<file path="src/rtl/gray_step_monitor.sv">
// gray_step_monitor: decodes sampled Gray values and checks each new sample is a single-bit +1 step
module gray_step_monitor #(
   parameter int N     = 4,
   parameter int CNT_W = 8
) (
   input  logic             clk,
   input  logic             reset,
   input  logic [N-1:0]     gray_in,
   input  logic             sample_en,
   input  logic             clear,
   output logic [N-1:0]     bin_out,
   output logic             bin_valid,
   output logic             step_ok,
   output logic             wrap,
   output logic             err_flag,
   output logic [CNT_W-1:0] err_count,
   output logic [1:0]       state_out
);
   localparam logic [1:0] INIT  = 2'b00;
   localparam logic [1:0] TRACK = 2'b01;
   localparam logic [1:0] ERROR = 2'b10;
   logic [1:0]   state;
   logic [N-1:0] prev_gray, prev_bin, bin, next_bin;
   logic         one_bit, no_change, succ;
   assign state_out = state;
   // binary bit i is the XOR of all Gray bits at or above i; classify the step against the reference
   always_comb begin
      bin = '0;
      for (int i = 0; i < N; i++) bin[i] = ^(gray_in >> i);
      next_bin  = prev_bin + 1'b1;
      one_bit   = $onehot(gray_in ^ prev_gray);
      no_change = gray_in == prev_gray;
      succ      = one_bit && bin == next_bin;
   end
   // sampling FSM: INIT/ERROR take an unchecked reference, TRACK checks every new sample
   always_ff @(posedge clk or posedge reset) begin
      if (reset) begin
         state     <= INIT;
         prev_gray <= '0;
         prev_bin  <= '0;
         bin_out   <= '0;
         bin_valid <= 1'b0;
         step_ok   <= 1'b0;
         wrap      <= 1'b0;
         err_flag  <= 1'b0;
         err_count <= '0;
      end else begin
         step_ok <= 1'b0;
         wrap    <= 1'b0;
         if (clear) begin
            err_flag  <= 1'b0;
            err_count <= '0;
            bin_valid <= 1'b0;
            state     <= INIT;
         end else if (state == 2'b11) begin
            state <= INIT;
         end else if (sample_en) begin
            prev_gray <= gray_in;
            prev_bin  <= bin;
            bin_out   <= bin;
            bin_valid <= 1'b1;
            if (state != TRACK) begin
               state <= TRACK;
            end else if (succ) begin
               step_ok <= 1'b1;
               wrap    <= &prev_bin;
            end else if (!no_change) begin
               err_flag  <= 1'b1;
               err_count <= err_count + {{(CNT_W-1){1'b0}}, ~&err_count};
               state     <= ERROR;
            end
         end
      end
   end
endmodule
</file>
<file path="config.mk">
export PLATFORM = asap7
export DESIGN_NAME = gray_step_monitor
export DESIGN_NICKNAME = d
export VERILOG_FILES = /design/src/rtl/gray_step_monitor.sv
export SDC_FILE = /design/constraint.sdc
export NUM_CORES = 1
export LEC_CHECK = 0
export CAP_MARGIN = 20
export CORE_ASPECT_RATIO = 0.5
export CORE_UTILIZATION = 30
export CORNER = WC
export DETAILED_ROUTE_END_ITERATION = 8
export DONT_BUFFER_PORTS = 1
export GPL_ROUTABILITY_DRIVEN = 0
export PLACE_DENSITY_LB_ADDON = 0.12
export SYNTH_ARGS = -nofsm -noshare
export SYNTH_HDL_FRONTEND = slang
export SYNTH_SLANG_ARGS = --single-unit
</file>
<file path="constraint.sdc">
# times in ps, capacitances in fF
create_clock -name clk -period 595 [get_ports clk]
set_input_delay 89.25 -clock clk [delete_from_list [all_inputs] [get_ports clk]]
set_output_delay 89.25 -clock clk [all_outputs]
set_load 0.5 [all_outputs]
</file>
==> results.json, run 1 <==
{
  "die_w_um": 13.4,
  "syn-cell-area_um2": 19.6,
  "cts.clk_slew.worst_paths_ps": 36,
  "setup_violations": 0,
  "hold_viol_final": 0,
  "dp_hpwl_um": 273,
  "async_reset_ff_share_pct": 100,
  "track_usage_pct": 4.62,
  "via_per_inst": 6.32,
  "ant_nets": 0,
  "post-cts-setup-buffers": 0,
  "yosysMostFrequentCell": "INVx1",
  "p_clk_share_pct": 30.5,
  "nNetsFinal": 173,
  "p_per_area_nw_per_um2": 3520,
  "hold_class": "primary input to flip-flop",
  "fmax_ghz": 1.99,
  "hp-start": "gray_in[0]",
  "antenna_cells": 0,
  "clock_sinks": 21,
  "ys_ff_latch": 21,
  "cts.root.buffer_cell": "BUFx4",
  "htreeDepth": 1,
  "grt_pass1_wl_um": 600,
  "tightest_slew_ps": 218,
  "vias": 1289,
  "final_core_util_pct": 35.1,
  "p_int_uw": 50.0,
  "p_sw_uw": 25.9,
  "avgSynthCellArea_um2": 0.135,
  "grt_max_degree": 22,
  "cts-buffers-inserted": 3,
  "cts_hold_buf": 1,
  "cts.path.max_buffers": 2,
  "post-place-ws_ps": 92.6,
  "synthFlopType": "DFFASRHQNx1",
  "rows": 20,
  "finalSetupTns_ps": 0,
  "wl_per_cell_um": 1.86,
  "cp_data_required_time_ps": 645,
  "die_h_um": 7.72,
  "cts_tree": "done",
  "ys_top_cells_by_count": "25 x INVx1, 21 x DFFASRHQNx1, 14 x NAND2x1",
  "synth-seq-area-share_pct": 40.6,
  "synth_top_area_share_pct": 40.6,
  "status": "finished, final reports clean",
  "grt_pass1_vias": 1221,
  "p_comb_share_pct": 31.8,
  "finalWirelength_um": 380,
  "path_class": "flip-flop to flip-flop",
  "worstSetupStartpointType": "flip-flop",
  "end_kind": "flip-flop",
  "power.total_uw": 76.1,
  "port_buffers": 0,
  "reg2reg_from": "prev_bin[1]",
  "path_cells": "OR2x2 -> XNOR2x1 -> OR3x1 -> AO21x1 -> OA21x2 -> NAND2x1 -> OA211x2",
  "netSwitchingFraction_pct": 34.0,
  "yosysWarnings": 1,
  "worst_slack_ps": 93.0,
  "max_stage_delay_ps": 126,
  "die_area_um2": 104,
  "cp-startpoint": "prev_bin[1]",
  "instances_no_fill": 204,
  "grt_setup_unrepaired": "no",
  "drc_errors": 0,
  "syn_inst": 145,
  "clk_latency_ps": 75,
  "max_slew_margin_pct": 31.8,
  "p_leak_uw": 0.186,
  "drive_gt1_share_pct": 21.3,
  "synth.distinct_cells": 32,
  "drtIter0Drc": 23,
  "pwr-share-seq_pct": 37.7,
  "yosysTopAreaCell": "DFFASRHQNx1",
  "max-vdd-ir-drop_mv": 1.44,
  "clock_skew_ps": 3.57,
  "max_cap_violations": 0,
  "start_util_pct": 31.9,
  "slew_violations": 0,
  "place_inst": 199,
  "crit_arrival_ps": 552,
  "area_growth_pct": 10.3,
  "num_io_pins": 26,
  "slowest_stage": "DFFASRHQNx1",
  "overflow": 0,
  "fin_crit_sh_pct": 84.4,
  "first_pass_iters": 4,
  "period_minus_slack_ps": 502,
  "core_um2": 61.5,
  "critical_path_peak_fanout": 12,
  "cts.repair.resized": 0,
  "ys_top_cells_by_area": "DFFASRHQNx1 41%, NAND2x1 6.2%, INVx1 5.6%"
}
-- final timing paths --
check | end | cells after the start | slack, ps
max | err_count[3] | 7 | 93
min | prev_gray[0] | 1 | 18
max reg2reg | err_count[3] | 7 | 93
min reg2reg | bin_valid | 1 | 85
max in group asynchronous | prev_gray[2] | 2 | 520
min in group asynchronous | step_ok | 2 | 38
-- logic make-up (layout without fill, tap and decap cells) --
family | count (synthesis) | count (layout) | synth area share [%]
flip-flops | 21 | 21 | 40.6
AO/OA/AOI/OAI | 28 | 28 | 15.8
other | 1 | 21 | 0.223
XOR/XNOR | 12 | 12 | 10.2
buffers and inverters | 32 | 31 | 9.07
AND/OR/NAND/NOR | 51 | 51 | 24.2
-- placed cells by master (no fill, tap or decap), types with 4 or more instances in the layout --
cell | Yosys | routed
OR3x1 | 8 | 8
AO21x1 | 6 | 6
DFFASRHQNx1 | 21 | 21
XOR2x2 | 4 | 4
AND3x1 | 6 | 6
OA21x2 | 10 | 10
NOR2x1 | 8 | 8
NAND2x1 | 14 | 14
TIEHIx1 | 1 | 21
AND2x2 | 4 | 4
INVx1 | 25 | 25
-- critical path, delay by kind of cell (launching register included) --
family                    cells  cell delay (ps)
AOI/OAI and AO/OA             3              157
and+or+nand+nor               3              155
DFF                           1              126
xor gates and xnor gates      1               36
-- power groups by stage --
stage | logic (uW) | registers [uW] | clock network, uW
after floorplan | 23.4 | 29.0 | 0
after global placement | 24.1 | 29.4 | 0
after detailed placement | 24.0 | 29.4 | 0
after CTS | 24.4 | 28.7 | 24.0
after global routing | 25.7 | 28.9 | 24.8
final | 24.2 | 28.7 | 23.2
-- per-layer routing --
layer,routed length (um),vias up,global-route usage [%]
M3,180,67,9.24
M5,16,0,1.52
M1,-,480,-
M7,0,-,0
M6,0,0,0
M4,35,18,2.20
M2,147,724,9.71
-- state kept, by name, summed over array words and instances, names as in the netlist --
signal	cells
bin_valid	1
prev_gray	4
err_flag	1
err_count	8
step_ok	1
state_out	2
wrap	1
prev_bin	3
-- through the flow --
stage	hold slack (ps)	cell area (um^2)
final	18.0	21.6
after global routing	15.1	21.6
after CTS	16.4	21.6
after detailed placement	79.9	21.0
after global placement	80.3	21.0
after floorplan	80.3	20.5
-- final cells by class --
class / count / area (um^2)
Fill cell: 305 / 39.9
Multi-Input combinational cell: 91 / 9.83
Sequential cell: 21 / 7.96
Tap cell: 40 / 1.17
Inverter: 25 / 1.09
Tie cell: 21 / 0.919
Clock buffer: 4 / 0.510
Timing Repair Buffer: 2 / 0.146
(Power assumes the default switching activity.)
==> run 2: changes to the inputs <==
--- a/config.mk
+++ b/config.mk
@@ -5,6 +5,7 @@
 export SDC_FILE = /design/constraint.sdc
 export NUM_CORES = 1
 export LEC_CHECK = 0
+export ABC_AREA = 1
 export CAP_MARGIN = 20
 export CORE_ASPECT_RATIO = 0.5
 export CORE_UTILIZATION = 30
==> constraint.sdc (replaced) <==
# times in ps, capacitances in fF
create_clock -name clk -period 500 [get_ports clk]
set_input_delay 75 -clock clk [delete_from_list [all_inputs] [get_ports clk]]
set_output_delay 75 -clock clk [all_outputs]
set_load 0.5 [all_outputs]
==> results.json, run 2 <==
{
  "status": "finished, final reports clean",
  "overflow": 0,
  "cts-buffers-inserted": 3,
  "cts.repair.resized": 0,
  "clk_latency_ps": 76,
  "p_per_area_nw_per_um2": 3670,
  "cp_data_required_time_ps": 548,
  "grt_pass1_wl_um": 858,
  "wl_per_cell_um": 1.79,
  "crit_arrival_ps": 517,
  "hold_viol_final": 0,
  "finalSetupTns_ps": 0,
  "slew_violations": 0,
  "start_util_pct": 30.6,
  "fin_crit_sh_pct": 93.9,
  "synthFlopType": "DFFASRHQNx1",
  "port_buffers": 0,
  "ant_nets": 0,
  "largestRegisters": "err_count (8), prev_gray (4), prev_bin (3)",
  "critical_path_peak_fanout": 7,
  "avgSynthCellArea_um2": 0.129,
  "max_cap_violations": 0,
  "clock_sinks": 21,
  "drive_gt1_share_pct": 22.5,
  "cts.clk_slew.worst_paths_ps": 37,
  "grt_pass1_vias": 1721,
  "grt_setup_unrepaired": "no",
  "max-vdd-ir-drop_mv": 0.790,
  "syn-cell-area_um2": 28.2,
  "synth_top_area_share_pct": 28.2,
  "largest_reg_flops": 8,
  "dp_hpwl_um": 418,
  "end_kind": "flip-flop",
  "die_area_um2": 139,
  "drc_errors": 0,
  "die_h_um": 8.86,
  "yosysTopAreaCell": "DFFASRHQNx1",
  "track_usage_pct": 4.88,
  "final_cell_mix": "29 x INVx1, 25 x OAI21x1, 24 x AOI21x1, 22 x NOR2x1",
  "final_common_cell": "INVx1",
  "final_core_util_pct": 33.0,
  "die_w_um": 15.7,
  "num_io_pins": 26,
  "syn_inst": 219,
  "multi_input_area_um2": 17.2,
  "path_class": "flip-flop to flip-flop",
  "hold_class": "primary input to flip-flop",
  "tightest_slew_ps": 122,
  "grt_max_degree": 14,
  "htreeDepth": 1,
  "period_minus_slack_ps": 470,
  "ys_top_cells_by_area": "DFFASRHQNx1 28%, OAI21x1 10%, AOI21x1 9.9%",
  "clock_skew_ps": 4.23,
  "async_reset_ff_share_pct": 100,
  "cts_tree": "done",
  "synth-seq-area-share_pct": 28.2,
  "core_um2": 92.2,
  "via_per_inst": 6.37,
  "vias": 1872,
  "register_area_um2": 7.96,
  "p_leak_uw": 0.271,
  "ys_ff_latch": 21,
  "fmax_ghz": 2.13,
  "yosysMostFrequentCell": "INVx1",
  "post-cts-setup-buffers": 0,
  "drtIter0Drc": 32,
  "yosysWarnings": 1,
  "power.total_uw": 112,
  "rows": 25,
  "hold-worst-slack_ps": 14.4,
  "ys_top_cells_by_count": "29 x INVx1, 25 x OAI21x1, 24 x AOI21x1",
  "max_slew_margin_pct": 61.9,
  "area_growth_pct": 7.86,
  "antenna_cells": 0,
  "synth.distinct_cells": 30,
  "nNetsFinal": 253,
  "largest-register": "err_count",
  "fillers": 452,
  "first_pass_iters": 3,
  "cts.path.max_buffers": 2,
  "finalWirelength_um": 527,
  "worstSetupStartpointType": "flip-flop",
  "setup_violations": 0,
  "cts.root.buffer_cell": "BUFx4"
}
-- run 2: cell types whose count changed after synthesis, moves of 3 or more --
| cell | previous run | this run |
|---|---|---|
| OAI21x1 | 3 | 25 |
| AND4x2 | 3 | 0 |
| OR3x1 | 8 | 2 |
| AOI21x1 | 3 | 24 |
| OA21x2 | 10 | 4 |
| INVx2 | 0 | 6 |
| NOR2x1 | 8 | 22 |
| NAND2x2 | 0 | 9 |
| NAND3x1 | 0 | 7 |
| INVx1 | 25 | 29 |
| NAND2x1 | 14 | 21 |
-- run 2: where the power goes --
part	internal, uW	switching [uW]	total [uW]
Sequential	30.3	4.97	35.3
Clock	10.0	12.7	22.7
Combinational	20.7	32.5	53.5
Total	61.1	50.1	112
-- run 2: final cells by class --
type / count / area share, %
multi-input cells: 151 / 56.5
flip-flops and latches: 21 / 26.2
repair buffers: 12 / 2.92
clock buffers: 4 / 1.25
inverters: 35 / 5.32
tie cells: 21 / 3.02
well taps: 50 / 4.79
-- run 2: timing repair --
action / in CTS / in global routing
endpoints found under the hold margin: 16 / 0
hold buffers: 5 / 0
setup endpoints to repair: 0 / 0
-- run 2: routing by layer --
layer  routed length, um  share of wire, %  up-vias  global-route usage, %
M1                     -                 -      718                      -
M2                   234                44     1071                   11.6
M3                   240                46       65                   9.30
M4                    33               6.3       18                   1.63
M5                    18               3.4        0                   1.08
M6                     0                 0        0                      0
M7                     0                 0        -                      0
-- run 2: stage by stage --
stage	worst slack (ps)	std cells	instance area, um^2
floorplan	63.8	239	29.1
global placement	36.8	285	29.7
detailed placement	33.0	285	29.7
CTS	28.4	294	30.4
global route	3.83	294	30.4
finish	30.3	294	30.4
-- run 2: logic make-up after synthesis --
group / Yosys count / synth area share (%)
simple gates: 77 / 29.3
compound gates: 62 / 24.8
buf+inv: 46 / 10.7
flops: 21 / 28.2
xor+xnor: 12 / 6.93
other cells: 1 / 0.155
-- run 2: worst max-delay path, cell delays in order (launching register included) --
cell         delay (ps)
DFFASRHQNx1         142
NOR2x1               42
NAND2x1              37
AOI21x1              26
NOR2x1               24
NOR2x1               21
NAND2x1              16
OAI21x1              38
BUFx2                52
OAI21x1              20
AOI21x1              20
-- run 2: worst paths after layout --
check	slack (ps)	depth (start not counted)	to	start
setup / recovery	30	10	err_count[6]	prev_bin[1]
hold / removal	14	3	state_out[0]	clear
setup reg to reg	30	10	err_count[6]	prev_bin[1]
hold reg to reg	89	1	err_count[4]	err_count[4]
max in group asynchronous	357	3	state_out[0]	reset
min in group asynchronous	20	2	step_ok	reset
==> run 3: changes to the inputs <==
--- a/config.mk
+++ b/config.mk
@@ -14,6 +14,7 @@
 export DONT_BUFFER_PORTS = 1
 export GPL_ROUTABILITY_DRIVEN = 0
 export PLACE_DENSITY_LB_ADDON = 0.12
+export REMOVE_ABC_BUFFERS = 1
 export SYNTH_ARGS = -nofsm -noshare
 export SYNTH_HDL_FRONTEND = slang
 export SYNTH_SLANG_ARGS = --single-unit
==> results.json, run 3 (synthesis gave the netlist of run 2 again) <==
{
  "status": "finished, final reports clean",
  "cts-buffers-inserted": 3,
  "endpoint": "err_count[0]",
  "clock_sinks": 21,
  "power.total_uw": 111,
  "max-vdd-ir-drop_mv": 1.09,
  "cts.clk_slew.worst_paths_ps": 38,
  "core_um2": 92.2,
  "largestRegisters": "err_count (8), prev_gray (4), prev_bin (3)",
  "period_minus_slack_ps": 472,
  "rows": 25,
  "p_clk_share_pct": 20.6,
  "first_pass_iters": 3,
  "slowest_stage": "DFFASRHQNx1",
  "cp_num_buf_inv": 1,
  "wl_per_cell_um": 1.74,
  "ant_nets": 0,
  "p_comb_share_pct": 47.7,
  "start_util_pct": 30.6,
  "cp-startpoint": "prev_bin[1]",
  "drtIter0Drc": 20,
  "place_inst": 286,
  "area_growth_pct": 7.81,
  "path_cells": "NOR2x1 -> NAND2x1 -> OAI21x1 -> NOR2x2 -> NAND2x2 -> NOR2x2 -> AOI21x1 -> BUFx2 -> NAND3x1 -> AOI21x1",
  "netSwitchingFraction_pct": 45.0,
  "overflow": 0,
  "fmax_ghz": 2.12,
  "p_per_area_nw_per_um2": 3660,
  "largest-register": "err_count",
  "path_class": "flip-flop to flip-flop",
  "drive_gt1_share_pct": 22.5,
  "tightest_slew_ps": 161,
  "p_int_uw": 61.0,
  "slew_violations": 0,
  "via_per_inst": 6.11,
  "port_buffers": 0,
  "cp_data_required_time_ps": 548,
  "track_usage_pct": 4.82,
  "cts.repair.resized": 0,
  "grt_max_degree": 14,
  "grt_pass1_vias": 1699,
  "r2r_cells": 10,
  "setup_violations": 0,
  "nNetsFinal": 253,
  "max_slew_margin_pct": 49.8,
  "finalWirelength_um": 512,
  "die_w_um": 15.7,
  "worstSetupStartpointType": "flip-flop",
  "rr_endpoint": "err_count[0]",
  "antenna_cells": 0,
  "hold_class": "primary input to asynchronous set/reset pin",
  "hold_viol_final": 0,
  "largest_reg_flops": 8,
  "dp_hpwl_um": 415,
  "route.m3.wl_um": 241,
  "reg2reg_from": "prev_bin[1]",
  "grt_pass1_wl_um": 849,
  "die_area_um2": 139,
  "fin_crit_sh_pct": 94.4,
  "path_depth": 10,
  "max_cap_violations": 0,
  "dr_wl_m4_um": 38,
  "vias": 1795,
  "die_h_um": 8.86,
  "critical_path_peak_fanout": 7,
  "p_leak_uw": 0.271,
  "final_common_cell": "INVx1",
  "cts.path.max_buffers": 2,
  "htreeDepth": 1,
  "grt_setup_unrepaired": "no",
  "max_stage_delay_ps": 144,
  "final_core_util_pct": 33.0,
  "rrSetupSlack_ps": 28,
  "num_io_pins": 26,
  "drc_errors": 0,
  "pwr-share-seq_pct": 31.6,
  "clk_latency_ps": 76,
  "cts.root.buffer_cell": "BUFx4",
  "p_sw_uw": 50.2,
  "clock_skew_ps": 3.87,
  "end_kind": "flip-flop",
  "instances_no_fill": 294,
  "final_cell_mix": "29 x INVx1, 25 x OAI21x1, 24 x AOI21x1, 22 x NOR2x1",
  "cpLargestDelayFamily": "simple AND/OR/NAND/NOR gates",
  "cts_tree": "done",
  "crit_arrival_ps": 520,
  "drt-m2-wl_um": 215
}
==> run 3: power by group through the flow <==
stage	Combinational, uW	Sequential (uW)	Clock (uW)
after detailed placement	53.2	36.1	0
after global routing	56.6	35.6	24.1
final	53.2	35.2	23.0
after CTS	53.9	35.3	23.3
after floorplan	46.3	36.3	0
after global placement	53.1	36.1	0
==> run 3: worst min path at each step <==
stage,from,cells past startpoint,slack [ps],endpoint
2_1_floorplan,clear,1,64,err_count[0]
3_3_place_gp,clear,1,66,err_count[7]
3_5_place_dp,clear,1,66,err_count[7]
4_1_cts,reset,1,7,prev_gray[3]
5_1_grt,reset,1,7,prev_gray[3]
6_report,reset,1,5,prev_gray[3]
==> run 3: timing repair <==
item,4_1_cts,5_1_grt
hold buffers,4,0
endpoints found under the hold margin,8,0
setup buffers,0,0
==> run 3: metrics by stage <==
stage | cell area, um^2 | setup slack (ps) | hold WS, ps | setup TNS [ps]
floorplan | 27.7 | -0.0823 | 63.9 | -0.165
global placement | 29.7 | 34.4 | 65.7 | 0
detailed placement | 29.7 | 29.6 | 65.8 | 0
CTS | 30.4 | 26.0 | 6.55 | 0
global route | 30.4 | 4.01 | 7.17 | 0
finish | 30.4 | 28.2 | 4.89 | 0
==> run 3: final cells by class <==
type | instances | area, um^2
flip-flops and latches | 21 | 7.96
multi-input cells | 151 | 17.2
inverters | 35 | 1.62
repair buffers | 12 | 0.875
clock buffers | 4 | 0.379
tie cells | 21 | 0.919
well taps | 50 | 1.46
fillers | 448 | 61.8
==> run 3: worst register-to-register path, delay by kind of cell (launching register included) <==
| family | cells | stage delay (ps) |
|---|---|---|
| buffers and inverters | 1 | 52 |
| AOI/OAI and AO/OA | 3 | 78 |
| DFF | 1 | 144 |
| and+or+nand+nor | 6 | 170 |
==> run 3: layer usage <==
| layer | track usage [%] | part of all wire [%] | up-vias |
|---|---|---|---|
| M1 | - | - | 718 |
| M2 | 11.2 | 42 | 1009 |
| M7 | 0 | 0 | - |
| M4 | 1.91 | 7.4 | 16 |
| M6 | 0 | 0 | 0 |
| M3 | 9.28 | 47 | 52 |
| M5 | 0.988 | 3.1 | 0 |
